## src/rtl/load_store_control_if.sv

```systemverilog
// Load/store controller bus bundle: run/IR/memory_done into the controller,
// datapath strobes, ALU opcode and status out. master = controller side.
interface load_store_control_if #(
  parameter int OPC_W = 5
);
  logic             run;
  logic [31:0]      IR;
  logic             memory_done;
  logic             PCout;
  logic             IncPC;
  logic             PCin;
  logic             MARin;
  logic             MDRin;
  logic             MDRout;
  logic             IRin;
  logic             Mem_Read;
  logic             Mem_Write;
  logic             Mem_enable512x32;
  logic             Gra;
  logic             Grb;
  logic             Rin;
  logic             Rout;
  logic             BAout;
  logic             Yin;
  logic             Zin;
  logic             Zlo_out;
  logic             Cout;
  logic [OPC_W-1:0] opcode;
  logic             instr_done;
  logic             halted;

  modport master (
    input  run, IR, memory_done,
    output PCout, IncPC, PCin,
    output MARin, MDRin, MDRout, IRin,
    output Mem_Read, Mem_Write, Mem_enable512x32,
    output Gra, Grb, Rin, Rout, BAout,
    output Yin, Zin, Zlo_out, Cout,
    output opcode, instr_done, halted
  );

  modport slave (
    output run, IR, memory_done,
    input  PCout, IncPC, PCin,
    input  MARin, MDRin, MDRout, IRin,
    input  Mem_Read, Mem_Write, Mem_enable512x32,
    input  Gra, Grb, Rin, Rout, BAout,
    input  Yin, Zin, Zlo_out, Cout,
    input  opcode, instr_done, halted
  );
endinterface

```

## src/rtl/load_store_control.sv

```systemverilog
// Load/store sequencer (ld/ldi/st) stepping IDLE,T0..T7,HALT.
// Ports: Clock, clear (async active-high), bus (master modport).
// Option LSC_MEM_WAIT_EN: memory steps hold until memory_done.
module load_store_control #(
  parameter int OPC_W = 5
) (
  input  logic Clock,
  input  logic clear,
  load_store_control_if.master bus
);

  typedef enum logic [3:0] {
    S_IDLE, S_T0, S_T1, S_T2, S_T3,
    S_T4, S_T5, S_T6, S_T7, S_HALT
  } state_t;

  typedef enum logic [1:0] {
    K_LD, K_LDI, K_ST
  } kind_t;

  typedef struct packed {
    logic             pc_out;
    logic             inc_pc;
    logic             pc_in;
    logic             mar_in;
    logic             mdr_in;
    logic             mdr_out;
    logic             ir_in;
    logic             mem_rd;
    logic             mem_wr;
    logic             mem_en;
    logic             gra;
    logic             grb;
    logic             r_in;
    logic             r_out;
    logic             ba_out;
    logic             y_in;
    logic             z_in;
    logic             zlo_out;
    logic             c_out;
    logic [OPC_W-1:0] opcode;
    logic             done;
    logic             halted;
  } ctl_t;

  localparam logic [OPC_W-1:0] OPC_ADD = OPC_W'(5'b00011);

  state_t state_q, state_d;
  kind_t  kind_q, kind_d;
  ctl_t   ctl_q, ctl_d;
  logic   mem_ok;
  logic   unused_in;

`ifdef LSC_MEM_WAIT_EN
  assign mem_ok = bus.memory_done;
`else
  assign mem_ok = 1'b1;
`endif

  assign unused_in = ^{bus.IR[26:0], bus.memory_done};

  // Outputs are registered from the next-state decode so each
  // step's strobes line up with state_q for one full cycle.
  always_ff @(posedge Clock or posedge clear) begin
    if (clear) begin
      state_q <= S_IDLE;
      kind_q  <= K_LD;
      ctl_q   <= '0;
    end else begin
      state_q <= state_d;
      kind_q  <= kind_d;
      ctl_q   <= ctl_d;
    end
  end

  always_comb begin
    state_d = state_q;
    kind_d  = kind_q;
    unique case (state_q)
      S_IDLE: if (bus.run) state_d = S_T0;
      S_T0:   state_d = S_T1;
      S_T1:   if (mem_ok) state_d = S_T2;
      S_T2: begin
        state_d = S_T3;
        case (bus.IR[31:27])
          5'b00000: kind_d = K_LD;
          5'b00001: kind_d = K_LDI;
          5'b00010: kind_d = K_ST;
          default:  state_d = S_HALT;
        endcase
      end
      S_T3: state_d = S_T4;
      S_T4: state_d = S_T5;
      S_T5: begin
        if (kind_q == K_LDI)
          state_d = bus.run ? S_T0 : S_IDLE;
        else
          state_d = S_T6;
      end
      // only the ld read waits in T6; st just stages MDR
      S_T6: if (kind_q == K_ST || mem_ok) state_d = S_T7;
      S_T7: begin
        if (kind_q == K_LD || mem_ok)
          state_d = bus.run ? S_T0 : S_IDLE;
      end
      S_HALT: state_d = S_HALT;
      default: state_d = S_IDLE;
    endcase
  end

  always_comb begin
    ctl_d = '0;
    unique case (state_d)
      S_T0: begin
        ctl_d.pc_out = 1'b1;
        ctl_d.mar_in = 1'b1;
        ctl_d.inc_pc = 1'b1;
        ctl_d.z_in   = 1'b1;
      end
      S_T1: begin
        ctl_d.zlo_out = 1'b1;
        ctl_d.pc_in   = 1'b1;
        ctl_d.mem_rd  = 1'b1;
        ctl_d.mem_en  = 1'b1;
        ctl_d.mdr_in  = 1'b1;
      end
      S_T2: begin
        ctl_d.mdr_out = 1'b1;
        ctl_d.ir_in   = 1'b1;
      end
      S_T3: begin
        ctl_d.grb    = 1'b1;
        ctl_d.ba_out = 1'b1;
        ctl_d.y_in   = 1'b1;
      end
      S_T4: begin
        ctl_d.c_out  = 1'b1;
        ctl_d.z_in   = 1'b1;
        ctl_d.opcode = OPC_ADD;
      end
      S_T5: begin
        ctl_d.zlo_out = 1'b1;
        if (kind_d == K_LDI) begin
          ctl_d.gra  = 1'b1;
          ctl_d.r_in = 1'b1;
          ctl_d.done = 1'b1;
        end else begin
          ctl_d.mar_in = 1'b1;
        end
      end
      S_T6: begin
        ctl_d.mdr_in = 1'b1;
        if (kind_d == K_ST) begin
          ctl_d.gra   = 1'b1;
          ctl_d.r_out = 1'b1;
        end else begin
          ctl_d.mem_rd = 1'b1;
          ctl_d.mem_en = 1'b1;
        end
      end
      S_T7: begin
        ctl_d.done = 1'b1;
        if (kind_d == K_ST) begin
          ctl_d.mem_wr = 1'b1;
          ctl_d.mem_en = 1'b1;
        end else begin
          ctl_d.mdr_out = 1'b1;
          ctl_d.gra     = 1'b1;
          ctl_d.r_in    = 1'b1;
        end
      end
      S_HALT: ctl_d.halted = 1'b1;
      default: ctl_d = '0;
    endcase
  end

  assign bus.PCout            = ctl_q.pc_out;
  assign bus.IncPC            = ctl_q.inc_pc;
  assign bus.PCin             = ctl_q.pc_in;
  assign bus.MARin            = ctl_q.mar_in;
  assign bus.MDRin            = ctl_q.mdr_in;
  assign bus.MDRout           = ctl_q.mdr_out;
  assign bus.IRin             = ctl_q.ir_in;
  assign bus.Mem_Read         = ctl_q.mem_rd;
  assign bus.Mem_Write        = ctl_q.mem_wr;
  assign bus.Mem_enable512x32 = ctl_q.mem_en;
  assign bus.Gra              = ctl_q.gra;
  assign bus.Grb              = ctl_q.grb;
  assign bus.Rin              = ctl_q.r_in;
  assign bus.Rout             = ctl_q.r_out;
  assign bus.BAout            = ctl_q.ba_out;
  assign bus.Yin              = ctl_q.y_in;
  assign bus.Zin              = ctl_q.z_in;
  assign bus.Zlo_out          = ctl_q.zlo_out;
  assign bus.Cout             = ctl_q.c_out;
  assign bus.opcode           = ctl_q.opcode;
  assign bus.instr_done       = ctl_q.done;
  assign bus.halted           = ctl_q.halted;

endmodule
```

## src/flat_wrapper.sv

```systemverilog
// flat-port wrapper written by rule: the top's interface ports become plain ports
module load_store_control_flat 
#(
  parameter int OPC_W = 5
)
  (Clock, clear, bus_run, bus_IR, bus_memory_done, bus_PCout, bus_IncPC, bus_PCin, bus_MARin, bus_MDRin, bus_MDRout, bus_IRin, bus_Mem_Read, bus_Mem_Write, bus_Mem_enable512x32, bus_Gra, bus_Grb, bus_Rin, bus_Rout, bus_BAout, bus_Yin, bus_Zin, bus_Zlo_out, bus_Cout, bus_opcode, bus_instr_done, bus_halted);
  load_store_control_if #(.OPC_W(OPC_W)) bus_i ();
  input  logic Clock;
  input  logic clear;
  input wire logic [$bits(bus_i.run)-1:0] bus_run;
  input wire logic [$bits(bus_i.IR)-1:0] bus_IR;
  input wire logic [$bits(bus_i.memory_done)-1:0] bus_memory_done;
  output wire logic [$bits(bus_i.PCout)-1:0] bus_PCout;
  output wire logic [$bits(bus_i.IncPC)-1:0] bus_IncPC;
  output wire logic [$bits(bus_i.PCin)-1:0] bus_PCin;
  output wire logic [$bits(bus_i.MARin)-1:0] bus_MARin;
  output wire logic [$bits(bus_i.MDRin)-1:0] bus_MDRin;
  output wire logic [$bits(bus_i.MDRout)-1:0] bus_MDRout;
  output wire logic [$bits(bus_i.IRin)-1:0] bus_IRin;
  output wire logic [$bits(bus_i.Mem_Read)-1:0] bus_Mem_Read;
  output wire logic [$bits(bus_i.Mem_Write)-1:0] bus_Mem_Write;
  output wire logic [$bits(bus_i.Mem_enable512x32)-1:0] bus_Mem_enable512x32;
  output wire logic [$bits(bus_i.Gra)-1:0] bus_Gra;
  output wire logic [$bits(bus_i.Grb)-1:0] bus_Grb;
  output wire logic [$bits(bus_i.Rin)-1:0] bus_Rin;
  output wire logic [$bits(bus_i.Rout)-1:0] bus_Rout;
  output wire logic [$bits(bus_i.BAout)-1:0] bus_BAout;
  output wire logic [$bits(bus_i.Yin)-1:0] bus_Yin;
  output wire logic [$bits(bus_i.Zin)-1:0] bus_Zin;
  output wire logic [$bits(bus_i.Zlo_out)-1:0] bus_Zlo_out;
  output wire logic [$bits(bus_i.Cout)-1:0] bus_Cout;
  output wire logic [$bits(bus_i.opcode)-1:0] bus_opcode;
  output wire logic [$bits(bus_i.instr_done)-1:0] bus_instr_done;
  output wire logic [$bits(bus_i.halted)-1:0] bus_halted;
  assign bus_i.run = bus_run;
  assign bus_i.IR = bus_IR;
  assign bus_i.memory_done = bus_memory_done;
  assign bus_PCout = bus_i.PCout;
  assign bus_IncPC = bus_i.IncPC;
  assign bus_PCin = bus_i.PCin;
  assign bus_MARin = bus_i.MARin;
  assign bus_MDRin = bus_i.MDRin;
  assign bus_MDRout = bus_i.MDRout;
  assign bus_IRin = bus_i.IRin;
  assign bus_Mem_Read = bus_i.Mem_Read;
  assign bus_Mem_Write = bus_i.Mem_Write;
  assign bus_Mem_enable512x32 = bus_i.Mem_enable512x32;
  assign bus_Gra = bus_i.Gra;
  assign bus_Grb = bus_i.Grb;
  assign bus_Rin = bus_i.Rin;
  assign bus_Rout = bus_i.Rout;
  assign bus_BAout = bus_i.BAout;
  assign bus_Yin = bus_i.Yin;
  assign bus_Zin = bus_i.Zin;
  assign bus_Zlo_out = bus_i.Zlo_out;
  assign bus_Cout = bus_i.Cout;
  assign bus_opcode = bus_i.opcode;
  assign bus_instr_done = bus_i.instr_done;
  assign bus_halted = bus_i.halted;
  load_store_control #(.OPC_W(OPC_W)) u_core (.Clock(Clock), .clear(clear), .bus(bus_i));
endmodule
```

## config.mk

```make
export PLATFORM = asap7
export DESIGN_NAME = load_store_control_flat
export DESIGN_NICKNAME = d
export VERILOG_FILES = /design/src/rtl/load_store_control_if.sv /design/src/rtl/load_store_control.sv /design/src/flat_wrapper.sv
export SDC_FILE = /design/constraint.sdc
export NUM_CORES = 1
export LEC_CHECK = 0
export ABC_AREA = 1
export BUFFER_PORTS_ARGS = -buffer_cell BUFx2_ASAP7_75t_R
export CAP_MARGIN = 10
export CORE_MARGIN = 2.5
export CORE_UTILIZATION = 28
export CORNER = BC
export DETAILED_ROUTE_END_ITERATION = 8
export PLACE_DENSITY = 0.59
export SLEW_MARGIN = 20
export SYNTH_ARGS = -nofsm -noshare
export SYNTH_HDL_FRONTEND = slang
export SYNTH_SLANG_ARGS = --single-unit
```

## constraint.sdc

```tcl
# times in ps, capacitances in fF
create_clock -name Clock -period 270 [get_ports Clock]
set_input_delay 54 -clock Clock [delete_from_list [all_inputs] [get_ports Clock]]
set_output_delay 54 -clock Clock [all_outputs]
set_load 10 [all_outputs]
```

# Word-level counts from Yosys, hierarchy flattened
# Index checks and enable logic that the tools add are counted.
dict set report word_totals {
  regBits 32
  in_bits 36
  out_inout_bits 26
  word_cells 84
}
dict set report op_classes {
  eq_ne 23
  mux 31
  n_reduce_logical 6
}
# operator count
set op_table {}
lappend op_table {{4-bit case mux with 10 select lines} 1}
lappend op_table {{4-bit by 3-bit equality test with 1-bit output, second input constant} 8}
lappend op_table {{4-bit by 2-bit equality test with 1-bit output, second input constant} 4}
lappend op_table {{4-bit equality test, second input constant} 4}
lappend op_table {{1-bit 2-to-1 mux} 14}
lappend op_table {{4-bit 2-to-1 mux} 3}
lappend op_table {{1-bit case mux with 2 select lines} 5}
lappend op_table {{4-bit by 1-bit equality test with 1-bit output, second input constant} 2}
lappend op_table {{2-bit 2-to-1 mux} 4}
lappend op_table {{6-bit 2-to-1 mux} 1}
lappend op_table {{1-bit case mux with 3 select lines} 2}
lappend op_table {{2-bit case mux with 3 select lines} 1}
lappend op_table {{2-bit OR reduction} 3}
lappend op_table {{5-bit by 1-bit equality test with 1-bit output, second input constant} 1}
lappend op_table {{5-bit by 2-bit equality test with 1-bit output, second input constant} 1}
lappend op_table {{5-bit zero test} 1}
lappend op_table {{2-bit by 1-bit equality test with 1-bit output, second input constant} 2}
lappend op_table {{4-bit zero test} 1}
lappend op_table {{3-bit OR reduction} 1}
lappend op_table {{2-bit equality test, second input constant} 1}

# Logic depth before layout (Yosys ltp)
# Gate-level depths: netlist (run 1).
dict set report depth {
  ltp_word 7
  ltp_mapped 8
}

# Worst setup path before layout (run 1)
# No wires, ideal clock.
dict set report synth_timing {
  path_kind {register to register}
  from {register u_core.state_q[0]}
  to {register u_core.ctl_q, in the netlist u_core.bus.MARin}
  setup_time_ps 15.3
  arrival_ps 168.3
  setup_slack_ps 86.4
  path_stages_with_launch 8
  n_path_buf 0
  path_cell_list {DFFASRHQNx1 > NOR2x2 > INVx2 > NOR2x2 > NAND2x1 > AND3x1 > NAND2x1 > OAI21x1}
}
# element line
set synth_lines {}
lappend synth_lines {{from (decl)} load_store_control.sv:48} ;# state_t state_q, state_d;
lappend synth_lines {{from (signal assigned)} load_store_control.sv:70} ;# state_q <= state_d;
lappend synth_lines {{to (signal assigned)} load_store_control.sv:72} ;# ctl_q <= ctl_d;
lappend synth_lines {{to (decl)} load_store_control.sv:50} ;# ctl_t ctl_q, ctl_d;

==> metrics.cfg, run 1 <==
[timing]
finalSetupViolations = 0
fmax_mhz = 5060
finalMaxSlewViolations = 0
hold_viol = 0
skew_ps = 3.30
fin_crit_sh_pct = 73.2
fin_crit_ps = 198
max-slew-margin-rel_pct = 55.2
setup-tns-final_ps = 0
fin_ws_ps = 72.3
rsz0062_at_grt = no
worst_pin_slew_ps = 143

[drt]
routed_wl_um = 339
drt_iter0_markers = 6
wl_per_cell_um = 1.32
drc_errors = 0
antenna_left = 0
firstDrtPassIters = 2
vias = 1165
viasPerCell = 4.55

[power_and_ir_drop]
power.total_w = 0.000661
pwr_density_cell_nw_per_um2 = 26600
leakage_nw = 11.2
peakVddDrop_uv = 4820

[global_routing]
grt.overflow.total = 0
busiest_layer = M2
grt_pass1_wl_um = 547
grtUsagem2_pct = 4.89
grt_max_degree = 25
grt_pass1_vias = 1109
grt_usage_pct = 2.37
m4_usage_pct = 1.21
globalRoutem3Util_pct = 4.40

[worst_setup_path]
critPathArrivalTime_ps = 222
end_kind = flip-flop
cp-start-kind = flip-flop
cp_data_required_time_ps = 295
r2r-end = u_core.bus.MARin
path_max_fanout = 5
path_class = flip-flop to flip-flop
r2r_cells = 8
r2r_slack_ps = 72
r2r_start = u_core.state_q[3]

[place]
dp_slack_ps = 75.2
dp_hpwl_um = 296
port_buffers = 30
place.gp.congestion = 0.502

[clock_tree]
clkSlewWorstSetupHoldPaths_ps = 28
cts_setup_buffers = 0
root_buffer = BUFx2
cts_tree = done
cts_buffer_depth = 2
clock_latency_ps = 36
cts_hold_buf = 0
cts_buffers = 3
cts_max_level = 1
post_cts_resized = 0
clock_sinks = 24

[outcome]
run_status = finished clean

[worst_hold_path]
min_from = bus_run
whs_path_depth = 4
hp-class = input pin to flip-flop
min_to = u_core.state_q[0]

[die]
die_w_um = 13.4
start_util_pct = 29.5
die_area_um2 = 181
ioPinCount = 62
core_um2 = 67.8
rows = 30
die_h_um = 13.4

[yosys]
ys_warn_count = 1
syn_area_um2 = 20.0
avgSynthCellArea_um2 = 0.138
seq_area_frac_synth_pct = 45.5
synth_seq_cells = 24
yosys.cell_types.count = 24
synth_cells = 145

[final_layout]
layout-area-overhead-vs-synth_pct = 24.2
multi_input_area_um2 = 8.38
nets = 233
nFillCells = 347
antenna_cells = 0
final_util_pct = 36.6
seq_area_um2 = 9.10
drive_gt1_share_pct = 31.6

[job]
cap_violations = 0

## synthesized netlist by cell type (all sizes together)
| library cell | count | area, um^2 |
|---|---|---|
| AND2 | 6 | 0.583 |
| AND3 | 6 | 0.539 |
| AO21 | 3 | 0.262 |
| AOI21 | 5 | 0.583 |
| BUF | 8 | 0.583 |
| DFFASRHQN | 24 | 9.10 |
| INV | 39 | 1.82 |
| NAND2 | 14 | 1.52 |
| NAND3 | 3 | 0.744 |
| NOR2 | 18 | 1.87 |
| NOR3 | 4 | 0.773 |
| OAI21 | 11 | 1.28 |
| OAI22 | 1 | 0.146 |
| OR2 | 1 | 0.0875 |
| TIEHI | 1 | 0.0437 |
| TIELO | 1 | 0.0437 |
## cells by family (layout without fill, tap and decap cells)
family,after synthesis,in the layout,synth area share [%]
and+or+nand+nor,52,52,30.6
other,2,27,0.438
AOI/OAI and AO/OA,20,20,11.4
DFF,24,24,45.5
buffers and inverters,47,73,12.0
## metrics by stage
stage / hold WS (ps) / instances / area (um^2)
2_1_floorplan: 55.1 / 170 / 21.1
3_3_place_gp: 57.1 / 252 / 24.4
3_5_place_dp: 57.4 / 252 / 24.4
4_1_cts: 41.6 / 256 / 24.8
5_1_grt: 41.1 / 256 / 24.8
6_report: 42.1 / 256 / 24.8
## cells in the final DEF, fill, tap and decap left out, drive strengths merged
cell	count
NOR3	4
AND2	6
TIELO	3
AO21	3
NOR2	18
NAND3	3
NAND2	14
OAI22	1
INV	39
OAI21	11
AOI21	5
BUF	34
TIEHI	24
DFFASRHQN	24
OR2	1
AND3	6
## flip-flops by register name (all words and copies together) (netlist names)
name / cells
u_core.kind_q: 2
u_core.bus.Rout: 1
u_core.bus.Mem_Write: 1
u_core.bus.Rin: 1
u_core.bus.Gra: 1
u_core.bus.Mem_enable512x32: 1
u_core.bus.halted: 1
u_core.bus.MARin: 1
u_core.bus.Mem_Read: 1
u_core.bus.MDRout: 1
u_core.bus.PCin: 1
u_core.bus.IncPC: 1
u_core.state_q: 4
u_core.bus.Yin: 1
u_core.bus.Zin: 1
u_core.bus.opcode: 1
u_core.bus.instr_done: 1
u_core.bus.MDRin: 1
u_core.bus.Zlo_out: 1
u_core.bus.IRin: 1
## worst max-delay path, stage by stage, from the launching register on
cell and delay (ps):
DFFASRHQNx1 60, INVx2 15, NOR2x2 13, INVx2 8, NOR2x1 18, AND2x4 24
NOR2x1 13, OAI21x1 20, OAI21x1 13
## worst max-delay path by stage
stage / start / to / depth (start not counted)
floorplan: u_core.state_q[0] / u_core.bus.MARin / 7
global placement: u_core.state_q[3] / u_core.bus.MARin / 8
detailed placement: u_core.state_q[3] / u_core.bus.MARin / 8
CTS: u_core.state_q[3] / u_core.bus.MARin / 8
global route: u_core.state_q[3] / u_core.bus.MARin / 8
finish: u_core.state_q[3] / u_core.bus.MARin / 8
## metal layers
layer / routed length, um / vias to the layer above
M7: 0 / -
M4: 39 / 17
M5: 15 / 0
M1: - / 492
M6: 0 / 0
M2: 131 / 607
M3: 152 / 49
## power by group
group	total, W	internal, W	leakage (nW)	switching [W]
sequential	0.000195	0.000165	2.54	0.0000299
clock	0.0000702	0.0000319	0.283	0.0000383
combinational	0.000396	0.000112	8.35	0.000284
## cell type report
type                    instances  share of cell area (%)
tie cells                      27                    4.76
multi-input cells              72                    33.8
repair buffers                 30                    8.81
clock buffers                   4                    1.59
inverters                      39                    7.34
flip-flops and latches         24                    36.7
well taps                      60                    7.05
No activity file was read; power rests on OpenSTA's default activity.
==> run 2: changes to the inputs <==
PLACE_DENSITY = 0.61   (was 0.59)
clock period = 181 ps   (was 270 ps; I/O delays follow)
==> metrics.cfg, run 2 (synthesized netlist as in run 1, its figures left out) <==
[outcome]
run_status = finished with violations
violations = negative setup slack

[worst_hold_path]
hp-class = input pin to async pin

[place]
port_buffers = 30  ; unchanged
dp_slack_ps = -4.09  ; -79.3 ps
place.gp.congestion = 0.520  ; +3.7%
dp_hpwl_um = 309  ; +4.4%

[power_and_ir_drop]
pwr-share-clk_pct = 9.9  ; -0.7 points
power.switching_w = 0.000545  ; +55%
comb_power_share_pct = 63.9  ; +4.0 points
pwr_density_cell_nw_per_um2 = 40000  ; +50%
p_sw_share_pct = 51.1  ; -2.2 points
peakVddDrop_uv = 7010  ; +45%
seqPwrFrac_pct = 26.1  ; -3.4 points
power.total_w = 0.00107  ; +61%
leakage_nw = 13.5  ; +21%
intPower_w = 0.000522  ; +69%

[worst_setup_path]
path_class = flip-flop to flip-flop
cp_data_required_time_ps = 204  ; -91 ps
cp-start-kind = flip-flop
critPathArrivalTime_ps = 210  ; -12 ps
end_kind = flip-flop
r2r_cells = 7  ; -1
path_max_fanout = 5  ; unchanged

[final_layout]
largest_reg_flops = 4  ; unchanged
layout-area-overhead-vs-synth_pct = 33.6
layout_common_cells = BUFx2, INVx1, DFFASRHQNx1, TIEHIx1, BUFx3
drive_gt1_share_pct = 38.3  ; +6.7 points
max_flop_register = u_core.state_q
antenna_cells = 0  ; unchanged
nets = 251  ; +7.7%
top_regs = u_core.state_q (4), u_core.kind_q (2)
final_common_cell = BUFx2

[global_routing]
grt_pass1_wl_um = 572  ; +4.6%
grt_max_degree = 25  ; unchanged
grt.overflow.total = 0  ; unchanged
grt_usage_pct = 2.43  ; +0.065 points
grt_pass1_vias = 1197  ; +7.9%

[clock_tree]
cts_buffers = 3  ; unchanged
cts_tree = done
clock_sinks = 24  ; unchanged
clkSlewWorstSetupHoldPaths_ps = 30  ; +2 ps
cts_buffer_depth = 2  ; unchanged
cts_max_level = 1  ; unchanged
root_buffer = BUFx2
clock_latency_ps = 36  ; about the same

[drt]
viasPerCell = 4.49  ; -1.3%
wl_m4_um = 35  ; -10%
antenna_left = 0  ; unchanged
drt_iter0_markers = 2  ; -4
wl_per_cell_um = 1.27  ; -3.8%
drc_errors = 0  ; unchanged
wl_m2_um = 151  ; +15%
wl_m3_um = 146  ; -3.9%
firstDrtPassIters = 2  ; unchanged
routed_wl_um = 349  ; +2.9%
vias = 1231  ; +5.7%

[timing]
finalMaxSlewViolations = 0  ; unchanged
hold_viol = 0  ; unchanged
skew_ps = 3.27  ; -0.0331 ps
max-slew-margin-rel_pct = 84.1  ; +29 points
worst_pin_slew_ps = 50.9  ; -92.6 ps
fmax_mhz = 5340  ; +5.6%
fin_crit_ps = 187  ; -10.5 ps
finalSetupViolations = 10  ; +10
hold_slack_ps = 16.2  ; -25.8 ps
rsz0062_at_grt = yes
fin_crit_sh_pct = 103  ; +30 points
fin_ws_ps = -6.24  ; -78.5 ps

[die]
start_util_pct = 29.5  ; unchanged
core_um2 = 67.8  ; unchanged
rows = 30  ; unchanged
die_w_um = 13.4  ; unchanged
die_area_um2 = 181  ; unchanged
ioPinCount = 62  ; unchanged
die_h_um = 13.4  ; unchanged

[job]
cap_violations = 0  ; unchanged

-- run 2: cell types whose count changed in the layout (fill, tap and decap cells not counted), sizes merged --
cell	delta
BUF	+18
-- run 2: cell type report --
type	instances	area [um^2]
repair buffers	48	3.94
multi-input cells	72	8.50
fillers	377	41.1
well taps	60	1.75
clock buffers	4	0.394
inverters	39	1.82
flip-flops and latches	24	9.10
tie cells	27	1.18
-- run 2: power by group through the flow --
stage | Clock (W) | Combinational, W | Sequential [W]
after global placement | 0 | 0.000667 | 0.000286
final | 0.000106 | 0.000682 | 0.000279
after floorplan | 0 | 0.000516 | 0.000293
after CTS | 0.000108 | 0.000690 | 0.000280
after global routing | 0.000113 | 0.000713 | 0.000283
after detailed placement | 0 | 0.000668 | 0.000286
-- run 2: per-stage QoR --
stage | instances | instance area, um^2 | TNS, ps | util (%)
3_3_place_gp | 265 | 25.7 | -14.5 | 37.9
2_1_floorplan | 170 | 21.1 | 0 | -
4_1_cts | 273 | 26.6 | -38.3 | 39.2
5_1_grt | 274 | 26.7 | -122 | 39.4
3_5_place_dp | 265 | 25.7 | -22.2 | 37.9
6_report | 274 | 26.7 | -33.6 | 39.4
-- run 2: layer usage --
metal,vias up,GRT usage (%),part of all wire (%)
M1,527,-,-
M2,644,5.48,43
M3,48,4.36,42
M4,12,0.967,10
M5,0,1.10,4.3
M6,0,0,0
M7,-,0,0
-- run 2: what timing repair did --
action | 4_1_cts | 5_1_grt
resized for setup | 1 | 0
endpoints found under the hold margin | 0 | 0
pin swaps | 8 | 3
setup buffers | 4 | 1
setup endpoints to repair | 12 | 12
hold buffers | 0 | 0
-- run 2: critical path, cell delays in order (launching register included) --
cell and delay [ps]:
DFFASRHQNx1 60, NAND2x2 24, INVx3 9, NAND2x2 17, OAI21x1 12, NAND2x2 21, NOR2x2 17, OAI21x1 11
-- run 2: final timing paths --
check	start	endpoint	slack [ps]
worst max-delay path	u_core.state_q[3]	u_core.bus.Mem_Read	-6
worst min-delay path	clear	u_core.bus.IncPC	16
worst max register to register	u_core.state_q[3]	u_core.bus.Mem_Read	-6
worst min register to register	u_core.state_q[3]	u_core.bus.Zlo_out	58
max in group asynchronous	clear	u_core.bus.Rout	149
min in group Clock	bus_run	u_core.state_q[0]	25
==> run 3: changes to the inputs <==
BUFFER_PORTS_ARGS = -buffer_cell BUFx4_ASAP7_75t_R   (was -buffer_cell BUFx2_ASAP7_75t_R)
==> metrics.cfg, run 3 (synthesized netlist as in run 1, its figures left out) <==
[outcome]
run_status = finished with violations
violations = negative setup slack

[clock_tree]
cts_buffer_depth = 2  ; unchanged
cts_buffers = 3  ; unchanged
clock_sinks = 24  ; unchanged
cts_hold_buf = 0  ; unchanged
cts_max_level = 1  ; unchanged
cts_tree = done
clock_latency_ps = 36  ; about the same
root_buffer = BUFx2
clkSlewWorstSetupHoldPaths_ps = 29  ; about the same

[timing]
fin_ws_ps = -5.51  ; +0.727 ps
rsz0062_at_grt = yes
fmax_mhz = 5360  ; +0.39%
finalMaxSlewViolations = 0  ; unchanged
finalSetupViolations = 10  ; unchanged
hold_slack_ps = 22.3  ; +6.03 ps
hold_viol = 0  ; unchanged
worst_pin_slew_ps = 52.6  ; +1.73 ps
fin_crit_ps = 187  ; -0.727 ps
max-slew-margin-rel_pct = 83.6  ; -0.54 points
fin_crit_sh_pct = 103  ; -0.40 points
skew_ps = 3.29  ; +0.0263 ps

[global_routing]
grt_max_degree = 25  ; unchanged
grt_pass1_wl_um = 561  ; -1.9%
grt_usage_pct = 2.36  ; -0.076 points
grt_pass1_vias = 1186  ; -0.92%
grt.overflow.total = 0  ; unchanged

[worst_setup_path]
cp-start-kind = flip-flop
path_class = flip-flop to flip-flop
critPathSlowestCell = DFFASRHQNx1
crit_path_frequent_cell = NAND2x2
cp_slowest_stage_delay_ps = 60  ; about the same
critPathArrivalTime_ps = 209  ; about the same
critical_path.startpoint = u_core.state_q[3]
r2r_start = u_core.state_q[3]
worstPathCellList = NAND2x2 -> INVx3 -> NAND2x2 -> OAI21x1 -> NAND2x2 -> NOR2x2 -> OAI21x1
critical_path.top_delay_family = simple AND/OR/NAND/NOR gates
cp_data_required_time_ps = 203  ; about the same
path_max_fanout = 5  ; unchanged
end_kind = flip-flop
crit_buf_inv = 1  ; unchanged

[final_layout]
max_flop_register = u_core.state_q
final_util_pct = 40.2  ; +0.82 points
nets = 248  ; -1.2%
final_common_cell = INVx1
drive_gt1_share_pct = 37.4  ; -0.88 points
layout-area-overhead-vs-synth_pct = 36.3
largest_reg_flops = 4  ; unchanged
layout_common_cells = INVx1, BUFx4, DFFASRHQNx1, TIEHIx1, BUFx3
nFillCells = 335  ; -11%
final_cells = 271  ; -1.1%
antenna_cells = 0  ; unchanged
top_regs = u_core.state_q (4), u_core.kind_q (2)

[power_and_ir_drop]
peakVddDrop_uv = 7570  ; +7.9%
leakage_nw = 14.0  ; +3.4%
pwr_density_cell_nw_per_um2 = 40100  ; +0.40%

[die]
rows = 30  ; unchanged
die_area_um2 = 181  ; unchanged
start_util_pct = 29.5  ; unchanged
core_um2 = 67.8  ; unchanged
ioPinCount = 62  ; unchanged
die_h_um = 13.4  ; unchanged
die_w_um = 13.4  ; unchanged

[drt]
routed_wl_um = 337  ; -3.4%
wl_per_cell_um = 1.24  ; -2.4%
viasPerCell = 4.41  ; -1.8%
vias = 1195  ; -2.9%
drc_errors = 0  ; unchanged
drt_iter0_markers = 4  ; +2
antenna_left = 0  ; unchanged
firstDrtPassIters = 3  ; +1

[place]
place.gp.congestion = 0.521  ; +0.21%
dp_hpwl_um = 304  ; -1.3%
port_buffers = 30  ; unchanged
place_inst = 264  ; -0.38%

[worst_hold_path]
hp-class = input pin to async pin

[job]
cap_violations = 0  ; unchanged

run 3: area by class of cell:
class / count / area, um^2 / area share (%)
repair buffers: 45 / 4.49 / 16.5
flip-flops and latches: 24 / 9.10 / 33.4
inverters: 39 / 1.82 / 6.69
clock buffers: 4 / 0.394 / 1.45
well taps: 60 / 1.75 / 6.42
tie cells: 27 / 1.18 / 4.34
multi-input cells: 72 / 8.50 / 31.2
run 3: worst paths after layout:
kind,slack [ps],cells past startpoint,endpoint
setup / recovery,-6,7,u_core.bus.Rin
hold / removal,22,3,u_core.bus.IncPC
setup reg to reg,-6,7,u_core.bus.Rin
hold reg to reg,58,1,u_core.bus.Zlo_out
max in group asynchronous,143,3,u_core.kind_q[0]
min in group Clock,29,4,u_core.state_q[0]
run 3: routing by layer:
metal	global-route usage [%]	wire, um	up-vias
M4	0.989	37	12
M7	0	0	-
M3	4.06	134	48
M6	0	0	0
M5	1.05	14	0
M2	5.46	149	613
M1	-	-	522
run 3: timing repair:
action,4_1_cts,5_1_grt
setup buffers,1,2
setup endpoints to repair,12,12
hold endpoints to repair,0,0
resized for setup,1,0
pin swaps,6,4
run 3: metrics by stage:
step	power (W)	setup TNS, ps	cell area [um^2]	worst slack (ps)
after CTS	0.00109	-29.6	27.1	-6.04
after detailed placement	0.000981	-13.3	26.5	-2.78
after floorplan	0.000809	0	21.1	0.990
final	0.00109	-23.7	27.2	-5.51
after global placement	0.000979	-11.4	26.5	-3.51
after global routing	0.00113	-110	27.2	-12.7
run 3: report_power, final:
| group | switching [W] | leakage [nW] | total, W | internal, W |
|---|---|---|---|---|
| clock | 0.0000582 | 0.283 | 0.000106 | 0.0000475 |
| combinational | 0.000453 | 11.1 | 0.000710 | 0.000257 |
| sequential | 0.0000321 | 2.54 | 0.000278 | 0.000246 |
| total | 0.000543 | 14.0 | 0.00109 | 0.000550 |
run 3: worst min-delay path: stages:
cell and delay [ps]:
BUFx4 15, INVx1 5, BUFx3 28
